==> src/rtl/adder_share_arbiter_pkg.sv <==
// Shared definitions for the round-robin adder-sharing block and its grant logic.
package adder_share_pkg;

    localparam int NREQ_DEF  = 4;
    localparam int WIDTH_DEF = 8;
    localparam int CNTW_DEF  = 16;

    function automatic int idx_w(input int n);
        return $clog2(n);
    endfunction

    typedef enum logic {
        EMPTY = 1'b0,
        FULL  = 1'b1
    } out_state_e;

endpackage

==> src/rtl/adder_share_arbiter_if.sv <==
// Requester and result handshake bundle for adder_share_arbiter.
interface adder_share_arbiter_if #(
    parameter int NREQ  = adder_share_pkg::NREQ_DEF,
    parameter int WIDTH = adder_share_pkg::WIDTH_DEF,
    parameter int CNTW  = adder_share_pkg::CNTW_DEF
);
    localparam int IW = adder_share_pkg::idx_w(NREQ);

    logic                    ena;
    logic [NREQ-1:0]         req_valid;
    logic [NREQ-1:0]         req_ready;
    logic [NREQ*WIDTH-1:0]   req_a;
    logic [NREQ*WIDTH-1:0]   req_b;
    logic                    rsp_valid;
    logic                    rsp_ready;
    logic [IW-1:0]           rsp_id;
    logic [WIDTH-1:0]        rsp_sum;
    logic                    rsp_carry;
    logic [CNTW-1:0]         txn_count;

    modport master (
        output ena, req_valid, req_a, req_b, rsp_ready,
        input  req_ready, rsp_valid, rsp_id, rsp_sum, rsp_carry, txn_count
    );

    modport slave (
        input  ena, req_valid, req_a, req_b, rsp_ready,
        output req_ready, rsp_valid, rsp_id, rsp_sum, rsp_carry, txn_count
    );

endinterface

==> src/rtl/adder_share_arbiter_rr_arbiter.sv <==
// Combinational round-robin grant: first requester after 'last', wrapping modulo NREQ.
module rr_arbiter
    import adder_share_pkg::*;
#(
    parameter int NREQ = NREQ_DEF
) (
    input  logic [NREQ-1:0]          req,
    input  logic [idx_w(NREQ)-1:0]   last,
    output logic [NREQ-1:0]          gnt_oh,
    output logic [idx_w(NREQ)-1:0]   gnt_idx,
    output logic                     any
);
    localparam int IW = idx_w(NREQ);

    logic [IW-1:0] cand;

    // NREQ is a power of two, so the IW-bit add wraps the search for free.
    always_comb begin
        gnt_idx = '0;
        any     = 1'b0;
        cand    = '0;
        for (int k = 1; k <= NREQ; k++) begin
            cand = last + IW'(k);
            if (!any && req[cand]) begin
                any     = 1'b1;
                gnt_idx = cand;
            end
        end
        gnt_oh = any ? (NREQ'(1) << gnt_idx) : '0;
    end

endmodule

==> src/rtl/adder_share_arbiter.sv <==
// One WIDTH-bit adder shared round-robin among NREQ requesters, with a
// single-entry registered result stage that can drain and refill every cycle.
module adder_share_arbiter
    import adder_share_pkg::*;
#(
    parameter int NREQ  = NREQ_DEF,
    parameter int WIDTH = WIDTH_DEF,
    parameter int CNTW  = CNTW_DEF
) (
    input  logic                 clk,
    input  logic                 rst,
    adder_share_arbiter_if.slave bus
);
    localparam int IW = idx_w(NREQ);

    out_state_e       state_q, state_d;
    logic [IW-1:0]    rr_last_q, rr_last_d;
    logic [IW-1:0]    rsp_id_q, rsp_id_d;
    logic [WIDTH-1:0] sum_q, sum_d;
    logic             carry_q, carry_d;
    logic [CNTW-1:0]  txn_count_q, txn_count_d;

    logic [NREQ-1:0]  gnt_oh;
    logic [IW-1:0]    gnt_idx;
    logic             any_req;
    logic             can_accept;
    logic             accept;
    logic [WIDTH-1:0] a_sel, b_sel;
    logic [WIDTH:0]   sum_full;

    rr_arbiter #(.NREQ(NREQ)) u_arb (
        .req     (bus.req_valid),
        .last    (rr_last_q),
        .gnt_oh  (gnt_oh),
        .gnt_idx (gnt_idx),
        .any     (any_req)
    );

    // A full stage being drained this cycle frees the slot for the next winner.
    assign can_accept    = bus.ena & ((state_q == EMPTY) | bus.rsp_ready);
    assign accept        = can_accept & any_req;
    assign bus.req_ready = {NREQ{can_accept}} & gnt_oh;

    always_comb begin
        a_sel = '0;
        b_sel = '0;
        for (int i = 0; i < NREQ; i++) begin
            if (gnt_idx == IW'(i)) begin
                a_sel = bus.req_a[i*WIDTH +: WIDTH];
                b_sel = bus.req_b[i*WIDTH +: WIDTH];
            end
        end
        sum_full = {1'b0, a_sel} + {1'b0, b_sel};
    end

    always_comb begin
        state_d     = state_q;
        rr_last_d   = rr_last_q;
        rsp_id_d    = rsp_id_q;
        sum_d       = sum_q;
        carry_d     = carry_q;
        txn_count_d = txn_count_q;
        case (state_q)
            EMPTY:   if (accept) state_d = FULL;
            FULL:    if (!accept && bus.rsp_ready) state_d = EMPTY;
            default: state_d = EMPTY;
        endcase
        if (accept) begin
            rr_last_d   = gnt_idx;
            rsp_id_d    = gnt_idx;
            sum_d       = sum_full[WIDTH-1:0];
            carry_d     = sum_full[WIDTH];
            txn_count_d = txn_count_q + CNTW'(1);
        end
    end

    always_ff @(posedge clk or posedge rst) begin
        if (rst) begin
            state_q     <= EMPTY;
            rr_last_q   <= IW'(NREQ - 1);
            rsp_id_q    <= '0;
            sum_q       <= '0;
            carry_q     <= 1'b0;
            txn_count_q <= '0;
        end else begin
            state_q     <= state_d;
            rr_last_q   <= rr_last_d;
            rsp_id_q    <= rsp_id_d;
            sum_q       <= sum_d;
            carry_q     <= carry_d;
            txn_count_q <= txn_count_d;
        end
    end

    assign bus.rsp_valid = (state_q == FULL);
    assign bus.rsp_id    = rsp_id_q;
    assign bus.rsp_sum   = sum_q;
    assign bus.rsp_carry = carry_q;
    assign bus.txn_count = txn_count_q;

endmodule
==> src/flat_wrapper.sv <==
// flat-port wrapper written by rule: the top's interface ports become plain ports
module adder_share_arbiter_flat import adder_share_pkg::*;
#(
    parameter int NREQ  = NREQ_DEF,
    parameter int WIDTH = WIDTH_DEF,
    parameter int CNTW  = CNTW_DEF
)
  (clk, rst, bus_ena, bus_req_valid, bus_req_a, bus_req_b, bus_rsp_ready, bus_req_ready, bus_rsp_valid, bus_rsp_id, bus_rsp_sum, bus_rsp_carry, bus_txn_count);
  adder_share_arbiter_if #(.NREQ(NREQ), .WIDTH(WIDTH), .CNTW(CNTW)) bus_i ();
  input  logic clk;
  input  logic rst;
  input wire logic [$bits(bus_i.ena)-1:0] bus_ena;
  input wire logic [$bits(bus_i.req_valid)-1:0] bus_req_valid;
  input wire logic [$bits(bus_i.req_a)-1:0] bus_req_a;
  input wire logic [$bits(bus_i.req_b)-1:0] bus_req_b;
  input wire logic [$bits(bus_i.rsp_ready)-1:0] bus_rsp_ready;
  output wire logic [$bits(bus_i.req_ready)-1:0] bus_req_ready;
  output wire logic [$bits(bus_i.rsp_valid)-1:0] bus_rsp_valid;
  output wire logic [$bits(bus_i.rsp_id)-1:0] bus_rsp_id;
  output wire logic [$bits(bus_i.rsp_sum)-1:0] bus_rsp_sum;
  output wire logic [$bits(bus_i.rsp_carry)-1:0] bus_rsp_carry;
  output wire logic [$bits(bus_i.txn_count)-1:0] bus_txn_count;
  assign bus_i.ena = bus_ena;
  assign bus_i.req_valid = bus_req_valid;
  assign bus_i.req_a = bus_req_a;
  assign bus_i.req_b = bus_req_b;
  assign bus_i.rsp_ready = bus_rsp_ready;
  assign bus_req_ready = bus_i.req_ready;
  assign bus_rsp_valid = bus_i.rsp_valid;
  assign bus_rsp_id = bus_i.rsp_id;
  assign bus_rsp_sum = bus_i.rsp_sum;
  assign bus_rsp_carry = bus_i.rsp_carry;
  assign bus_txn_count = bus_i.txn_count;
  adder_share_arbiter #(.NREQ(NREQ), .WIDTH(WIDTH), .CNTW(CNTW)) u_core (.clk(clk), .rst(rst), .bus(bus_i));
endmodule
==> config.mk <==
export PLATFORM = asap7
export DESIGN_NAME = adder_share_arbiter_flat
export DESIGN_NICKNAME = d
export VERILOG_FILES = /design/src/rtl/adder_share_arbiter_pkg.sv /design/src/rtl/adder_share_arbiter_if.sv /design/src/rtl/adder_share_arbiter_rr_arbiter.sv /design/src/rtl/adder_share_arbiter.sv /design/src/flat_wrapper.sv
export SDC_FILE = /design/constraint.sdc
export NUM_CORES = 1
export LEC_CHECK = 0
export ABC_AREA = 0
export BUFFER_PORTS_ARGS = -buffer_cell BUFx2_ASAP7_75t_R
export CORE_ASPECT_RATIO = 1.2
export CORE_MARGIN = 1
export CORE_UTILIZATION = 55
export CORNER = TC
export DETAILED_ROUTE_END_ITERATION = 7
export PLACE_DENSITY = 0.87
export SLEW_MARGIN = 30
export SYNTH_ARGS = -nofsm -noshare
export SYNTH_HDL_FRONTEND = slang
export SYNTH_SLANG_ARGS = --single-unit
==> constraint.sdc <==
# times in ps, capacitances in fF
create_clock -name clk -period 903 [get_ports clk]
set_input_delay 270.9 -clock clk [delete_from_list [all_inputs] [get_ports clk]]
set_output_delay 270.9 -clock clk [all_outputs]
set_load 2 [all_outputs]
### After elaboration in Yosys (flattened, before gate mapping)

Cells that the tools add are included.

* reduce and logical (&&, ||, !) cells: 9
* $add $sub $neg: 5
* $lt $le $gt $ge: 4
* mux-type cells: 28
* shifts and indexed selects: 1
* bitwise gates (word level): 5
* equal/unequal tests: 3

Operator list (count)
* 2-to-1 mux 8 bit: 8
* adder 16 x 1 -> 16 bit (second input constant): 1
* < comparator 2 x 3 -> 1 bit (second input constant): 4
* 2-to-1 mux 1 bit: 10
* adder 8 x 8 -> 9 bit: 1
* binary-select mux 1 bit (select 2 bit): 4
* 2-to-1 mux 2 bit: 4
* adder 2 bit (second input constant): 2
* bitwise AND 4 bit: 1
* equality test 2 bit (second input constant): 2
* logical AND 1 bit: 4
* logical NOT 1 bit: 4
* 2-to-1 mux 4 bit: 1
* left shift 1 x 2 -> 4 bit (first input constant): 1
* adder 2 x 1 -> 2 bit (second input constant): 1
* bitwise AND 1 bit: 2
* equality test 2 x 1 -> 1 bit (second input constant): 1
* logical NOT 2 bit: 1
* case mux 1 bit (2 select lines): 1
* inverter 1 bit: 1
* OR 1 bit: 1

* output and inout bits: 32
* bits of input ports: 72
* register bits: 30
* logic and storage cells: 61

### Longest topological paths before layout

Gate-level depths: netlist (run 1).

* word-level depth: 19
* gate-level depth with buffers: 15
* depth with buffers taken out: 14

### Hierarchy

Synthesis (run 1) repeated with hierarchy kept, for this count alone.

* cells, all modules: 328
* area total of the unflattened synthesis: 40.430 µm²

By module, submodules not included
* adder_share_arbiter: cells an instance 296, area an instance 37.208 µm², sequential area each 11.372 µm², instances 1
* rr_arbiter: cells an instance 32, area an instance 3.222 µm², sequential area each 0.000 µm², instances 1

### Worst setup path after synthesis (run 1)

OpenSTA, ideal clock, no wires.

* path type: input -> output
* start: input bus_req_valid[2]
* end: output bus_req_ready[1]
* setup slack: 167.8 ps
* data required time: 632.1 ps
* stages on the path: 6
* arrival time: 464.3 ps
* buffers on the path: 2
* cell sequence: INVx1 -> AOI221x1 -> OAI21x1 -> BUFx2 -> BUFx2 -> AND3x1

* cells in the longest elaborated chain, start to end: 15
* elaborated cells between the ends (all ways): 25
* classes of those cells: shift: 1; mux: 17; bitwise: 1; reduce/logical: 6

Ends and longest elaborated chain
* from (decl): RTL line flat_wrapper.sv:13 `input wire logic [$bits(bus_i.req_valid)-1:0] bus_req_valid;`
* binary-select mux 1 bit (select 2 bit): RTL line adder_share_arbiter_rr_arbiter.sv:24 `if (!any && req[cand]) begin`
* 2-to-1 mux 1 bit (not written as such): RTL line adder_share_arbiter_rr_arbiter.sv:24
* 2-to-1 mux 1 bit: RTL line adder_share_arbiter_rr_arbiter.sv:24
* logical NOT 1 bit: RTL line adder_share_arbiter_rr_arbiter.sv:24
* logical AND 1 bit: RTL line adder_share_arbiter_rr_arbiter.sv:24
* 2-to-1 mux 1 bit: RTL line adder_share_arbiter_rr_arbiter.sv:24
* logical NOT 1 bit: RTL line adder_share_arbiter_rr_arbiter.sv:24
* logical AND 1 bit: RTL line adder_share_arbiter_rr_arbiter.sv:24
* 2-to-1 mux 1 bit: RTL line adder_share_arbiter_rr_arbiter.sv:24
* logical NOT 1 bit: RTL line adder_share_arbiter_rr_arbiter.sv:24
* logical AND 1 bit: RTL line adder_share_arbiter_rr_arbiter.sv:24
* 2-to-1 mux 2 bit: RTL line adder_share_arbiter_rr_arbiter.sv:24
* left shift 1 x 2 -> 4 bit: RTL line adder_share_arbiter_rr_arbiter.sv:29 `gnt_oh = any ? (NREQ'(1) << gnt_idx) : '0;`
* 2-to-1 mux 4 bit *: RTL line adder_share_arbiter_rr_arbiter.sv:29
* bitwise AND 4 bit *: RTL line adder_share_arbiter.sv:42 `assign bus.req_ready = {NREQ{can_accept}} & gnt_oh;`
* to (decl): RTL line flat_wrapper.sv:17 `output wire logic [$bits(bus_i.req_ready)-1:0] bus_req_ready;`

Mark *: on every way between the ends. The rest lies on a longest branch, timed or not. The select of a mux whose other input is x is not followed.

### Worst setup path after layout (run 1)

* start: input bus_req_valid[1]
* end: output bus_req_ready[1]

The elaborated chain is that of the path after synthesis.

==> metrics.txt, run 1 <==
Area Overhead vs Synth=28.7%; Switching Fraction=39.8%; Hold Path Depth=1; H-Tree Depth=2; Simple-Gate Fraction of Synth Area=21.1%; CTS clock-pin slew for the worst setup and hold paths=26 ps; Fillers=352; cts hold-fix bufs=0; grt ovf=0; synthesized-area fraction occupied by adder cells=1.24%; GRT Total Usage=9.24%; Slew @ Worst Pin=150 ps; hold_ws=56.5 ps; CORE AREA=66.9 um2; status=finished clean; Critical Path Fanout Max=23; # DRC=0; Slew Limit Fails=0; Hold/Removal Path Class=register to register; IO buf count=103; Leakage=0.0332 uW; Mapped Cells=289; Unique masters post-synth=34; Final Cycle Share=87.8%; Async SR Flop Fraction=100%; FF-to-FF setup slack=344 ps; clk root buf=BUFx2; Max stage delay on crit path=86 ps; Final setup viols=0; Iter 0 DRT Violations=54; worst slack, placed=116 ps; Worst setup EP type=primary output; IO Pins=104; reg-to-reg startpoint=u_core.rr_last_q[1]$_DFFE_PP1P_; worst path cell trace=BUFx2, INVx1, AO21x1, OAI21x1, AND3x1, BUFx2; Final nets=490; Max Freq=1260 MHz; Post-CTS Setup Bufs=0; cell area after synthesis=37.5 um2; Synth Register Bits=30; crit path kind=primary input to primary output; final core utilization=72.2%; number of global-route vias before repair=3055; Die Area=105 um2; clk_skew=4.27 ps; Seq pwr share=23.7%; Main synth FF type=DFFASRHQNx1; r2r worst-path depth=14; Hold Path Sink=u_core.bus.rsp_sum[4]$_DFFE_PP0P_; Worst VDD drop=0.00127 V; placed insts=476; hold path startpoint=u_core.bus.rsp_sum[4]$_DFFE_PP0P_; Worst-Skew Late Latency=50 ps; Yosys warnings=1; Clock Power Share=10.4%; DRT antenna net count=0; drt total wl=771 um; DRT Pass-1 Iters=4; Num Clock Sinks=30; first-pass GRT wire length=1.29 mm; critical path required time=632 ps; setup_tns=0 ps; Gate power share=65.9%; CP Launch Type=primary input; fin cells=484; gpl congestion=0.544; sw power=107 uW; via count=3099; slowest CP cell=OAI21x1; Num CTS Buffers=5; most common cell after layout, fill and taps aside=BUFx2; minimum clock period=793 ps; # diodes=0; most used cell, CP=BUFx2; WL per Instance=1.59 um; r2r endpoint=u_core.bus.rsp_carry$_DFFE_PP0P_; Chip Height=11.0 um; Final Hold Fails=0; mean area per synthesized cell=0.130 um2; # rows=33; largest net degree at the start of global routing=31; share of cells above drive strength 1=52.6%; Compound-Gate Fraction of Synth Area=31.0%; vias per cell=6.40; unrepaired setup endpoints after global routing=false; Post-CTS Resized=0; WP data arrival=522 ps; Max Cap Viol=0; Int Pwr=162 uW; xor/xnor share of the synthesized area=9.02%; Die Span X=9.54 um; worst setup margin=110 ps; register area share after synthesis=30.3%; largest family of logic cells by synthesized area=compound AO/OA/AOI/OAI gates; TritonCTS clock tree=done; DP HPWL=649 um; clk buf depth=2; Power Density=5560 mW/mm2; most frequent cells in the layout=109 x BUFx2, 41 x AND2x2, 37 x INVx1; starting density of the core=56.1%; worst rel slew slack=53.0%
==> flip-flops by register name (all words and copies together) (netlist names) <==
| signal | cells |
|---|---|
| u_core.bus.rsp_id | 2 |
| u_core.bus.rsp_carry | 1 |
| u_core.bus.rsp_sum | 8 |
| u_core.bus.rsp_valid | 1 |
| u_core.bus.txn_count | 16 |
| u_core.rr_last_q | 2 |
==> kinds of logic (layout without fill, tap and decap cells) <==
logic type	count (synthesis)	after routing
AO/OA/AOI/OAI	94	94
AND/OR/NAND/NOR	88	88
buffers and inverters	52	152
flip-flops	30	30
XOR/XNOR	21	21
adder cells (fa/ha/maj)	3	3
other	1	30
==> per-layer routing <==
metal	GRT usage, %	wire length, um	up-vias
M7	0	0	-
M6	0	0	0
M5	2.92	35	0
M4	5.06	100	45
M3	18.8	380	189
M2	18.4	255	1637
M1	-	-	1228
==> Yosys cell counts (9+ instances only) <==
master	number	area, um2
OR3x1	13	1.14
AO21x1	18	1.57
AOI21x1	12	1.40
AND3x1	10	0.875
OAI21x1	9	1.05
BUFx2	14	1.02
AND2x2	41	3.59
OA21x2	15	1.53
XNOR2x2	16	2.57
INVx1	38	1.66
DFFASRHQNx1	30	11.4
OA211x2	13	1.52
==> per-stage QoR <==
step / instance area [um2] / total power (uW)
final: 48.3 / 269
after global routing: 48.3 / 280
after CTS: 48.3 / 270
after detailed placement: 47.5 / 242
after global placement: 47.4 / 240
after floorplan: 38.8 / 212
==> power by group through the flow <==
stage               sequential [uW]  combinational (uW)  clock, uW
floorplan                      63.4                 149          0
global placement               64.7                 175          0
detailed placement             64.8                 178          0
CTS                            63.8                 178       28.2
global route                   64.5                 186       29.5
finish                         63.7                 177       27.8
==> critical path: cells and delay by family <==
kind	cells	cell delay (ps)
AOI/OAI and AO/OA	2	155
buffers and inverters	3	56
and+or+nand+nor	1	34
==> cell type report <==
class | instances | area [um2] | area share, %
Timing Repair Buffer | 106 | 7.77 | 16.1
Inverter | 38 | 1.68 | 3.47
Clock buffer | 8 | 0.816 | 1.69
Tie cell | 30 | 1.31 | 2.72
Multi-Input combinational cell | 206 | 23.4 | 48.5
Tap cell | 66 | 1.92 | 3.99
Sequential cell | 30 | 11.4 | 23.6
==> worst max-delay path by stage <==
stage	depth (start not counted)	from	endpoint	slack, ps
4_1_cts	6	bus_req_valid[1]	bus_req_ready[1]	116
6_report	6	bus_req_valid[1]	bus_req_ready[1]	110
3_3_place_gp	6	bus_req_valid[1]	bus_req_ready[3]	120
3_5_place_dp	6	bus_req_valid[1]	bus_req_ready[1]	116
2_1_floorplan	6	bus_req_valid[2]	bus_req_ready[1]	168
5_1_grt	6	bus_req_valid[1]	bus_req_ready[1]	95
Power figures use the tool's default switching activity.
==> inputs of run 2 (changes only) <==
Clock period 903 ps to 960 ps, I/O delays scaled along.
==> run 2 against run 1 <==
Cell area increased by 0.18%. Largest cell class unchanged. Highest routed layer unchanged. Cell count increased by 0.21%. Hold slack got worse by 0.22 ps. Sequential share of layout area about the same. Critical path depth unchanged. Critical endpoint is now bus_req_ready[3]. Flip-flop and latch count unchanged. Non-clock buffer count increased by 1. Clock-buffer cell count unchanged. Die area unchanged. Setup slack improved by 68 ps. Utilization increased by 0.13 points.
==> metrics.txt, run 2 (synthesized netlist as in run 1, its figures left out) <==
Slew Limit Fails=0 (unchanged); placed inst area=47.5 um2 (+0.18%); clk buf depth=2 (unchanged); Final Cycle Share=81.4%; Max Freq=1280 MHz; worst setup margin=178 ps (+68.0 ps); most common cell after layout, fill and taps aside=BUFx2; GRT Total Usage=9.34% (+0.10 points); Num Clock Sinks=30 (unchanged); H-Tree Depth=2 (unchanged); via count=3100 (+0.032%); Num CTS Buffers=5 (unchanged); Fillers=360 (+2.3%); Slew @ Worst Pin=145 ps (-5.56 ps); critical path required time=672 ps (+40 ps); grt ovf=0 (unchanged); Post-CTS Resized=0 (unchanged); DP HPWL=643 um (-0.83%); worst slack, placed=177 ps (+61.5 ps); Worst-Skew Late Latency=50 ps (about the same); # rows=33 (unchanged); # DRC=0 (unchanged); worst rel slew slack=54.8% (+1.7 points); Worst setup EP type=primary output; largest net degree at the start of global routing=31 (unchanged); Die Area=105 um2 (unchanged); # diodes=0 (unchanged); IO buf count=103 (unchanged); clk root buf=BUFx2; Die Span X=9.54 um (unchanged); Iter 0 DRT Violations=35 (-35%); Area Overhead vs Synth=29.0%; Power Density=5220 mW/mm2 (-6.3%); Leakage=0.0333 uW (+0.44%); DRT antenna net count=0 (unchanged); crit path kind=primary input to primary output; WL per Instance=1.58 um (-0.85%); Final setup viols=0 (unchanged); Post-CTS Setup Bufs=0 (unchanged); share of cells above drive strength 1=52.7% (+0.11 points); setup_tns=0 ps (unchanged); CTS clock-pin slew for the worst setup and hold paths=25 ps (-2 ps); Final nets=491 (+0.20%); final core utilization=72.3% (+0.13 points); Chip Height=11.0 um (unchanged); Critical Path Fanout Max=15 (-35%); IO Pins=104 (unchanged); WP data arrival=494 ps (-28 ps); first-pass GRT wire length=1.31 mm (+1.5%); Final Hold Fails=0 (unchanged); minimum clock period=782 ps; clk_skew=5.41 ps (+1.14 ps); drt total wl=766 um (-0.65%); cts hold-fix bufs=0 (unchanged); Worst VDD drop=0.00139 V (+9.5%); TritonCTS clock tree=done; CORE AREA=66.9 um2 (unchanged); starting density of the core=56.1% (unchanged); gpl congestion=0.530 (-2.6%); Largest register FFs=16 (unchanged); number of global-route vias before repair=3110 (+1.8%); Max Cap Viol=0 (unchanged); Final Instance Area=48.4 um2 (+0.18%); unrepaired setup endpoints after global routing=false; CP Launch Type=primary input; most frequent cells in the layout=109 x BUFx2, 41 x AND2x2, 37 x INVx1; DRT Pass-1 Iters=4 (unchanged); status=finished clean; Hold/Removal Path Class=register to register; vias per cell=6.39 (-0.17%)
run 2: cell type report:
| cell class | count | area, um2 | share of cell area [%] |
|---|---|---|---|
| clock buffer | 8 | 0.816 | 1.69 |
| inverter | 38 | 1.68 | 3.47 |
| multi-input combinational | 206 | 23.4 | 48.4 |
| sequential | 30 | 11.4 | 23.5 |
| tap | 66 | 1.92 | 3.98 |
| tie | 30 | 1.31 | 2.71 |
| timing repair buffer | 107 | 7.86 | 16.2 |
run 2: stage by stage:
stage          hold slack (ps)  power (uW)  instances
6_report                  56.3         252        485
5_1_grt                   58.4         262        485
4_1_cts                   56.4         253        485
3_5_place_dp              57.5         228        477
3_3_place_gp              57.2         225        477
2_1_floorplan             54.8         200        318
run 2: path summary, 6_finish.rpt:
kind	endpoint	cells after the start	slack, ps	start
min in group asynchronous	u_core.bus.txn_count[4]$_DFFE_PP0P_	2	262	rst
max in group asynchronous	u_core.rr_last_q[0]$_DFFE_PP1P_	2	633	rst
max reg2reg	u_core.bus.rsp_carry$_DFFE_PP0P_	14	426	u_core.rr_last_q[1]$_DFFE_PP1P_
min reg2reg	u_core.bus.rsp_id[1]$_DFFE_PP0P_	1	56	u_core.bus.rsp_id[1]$_DFFE_PP0P_
min	u_core.bus.rsp_id[1]$_DFFE_PP0P_	1	56	u_core.bus.rsp_id[1]$_DFFE_PP0P_
max	bus_req_ready[3]	6	178	bus_req_valid[3]
run 2: where the power goes:
group	leakage, uW	internal, uW	switching [uW]
Clock	0.000955	14.1	12.1
Combinational	0.0270	86.9	79.0
Sequential	0.00534	51.1	9.09
run 2: layer usage:
metal  GRT usage, %  vias up  routed length [um]
M1                -     1230                   -
M2             18.8     1608                 254
M3             18.6      220                 371
M4             5.89       42                 111
M5             2.60        0                  29
M6                0        0                   0
M7                0        -                   0
run 2: worst max-delay path: stages:
cell and delay (ps):
BUFx2 19, NAND2x1 12, OA211x2 57, OAI21x1 54
AND3x1 39, BUFx2 22
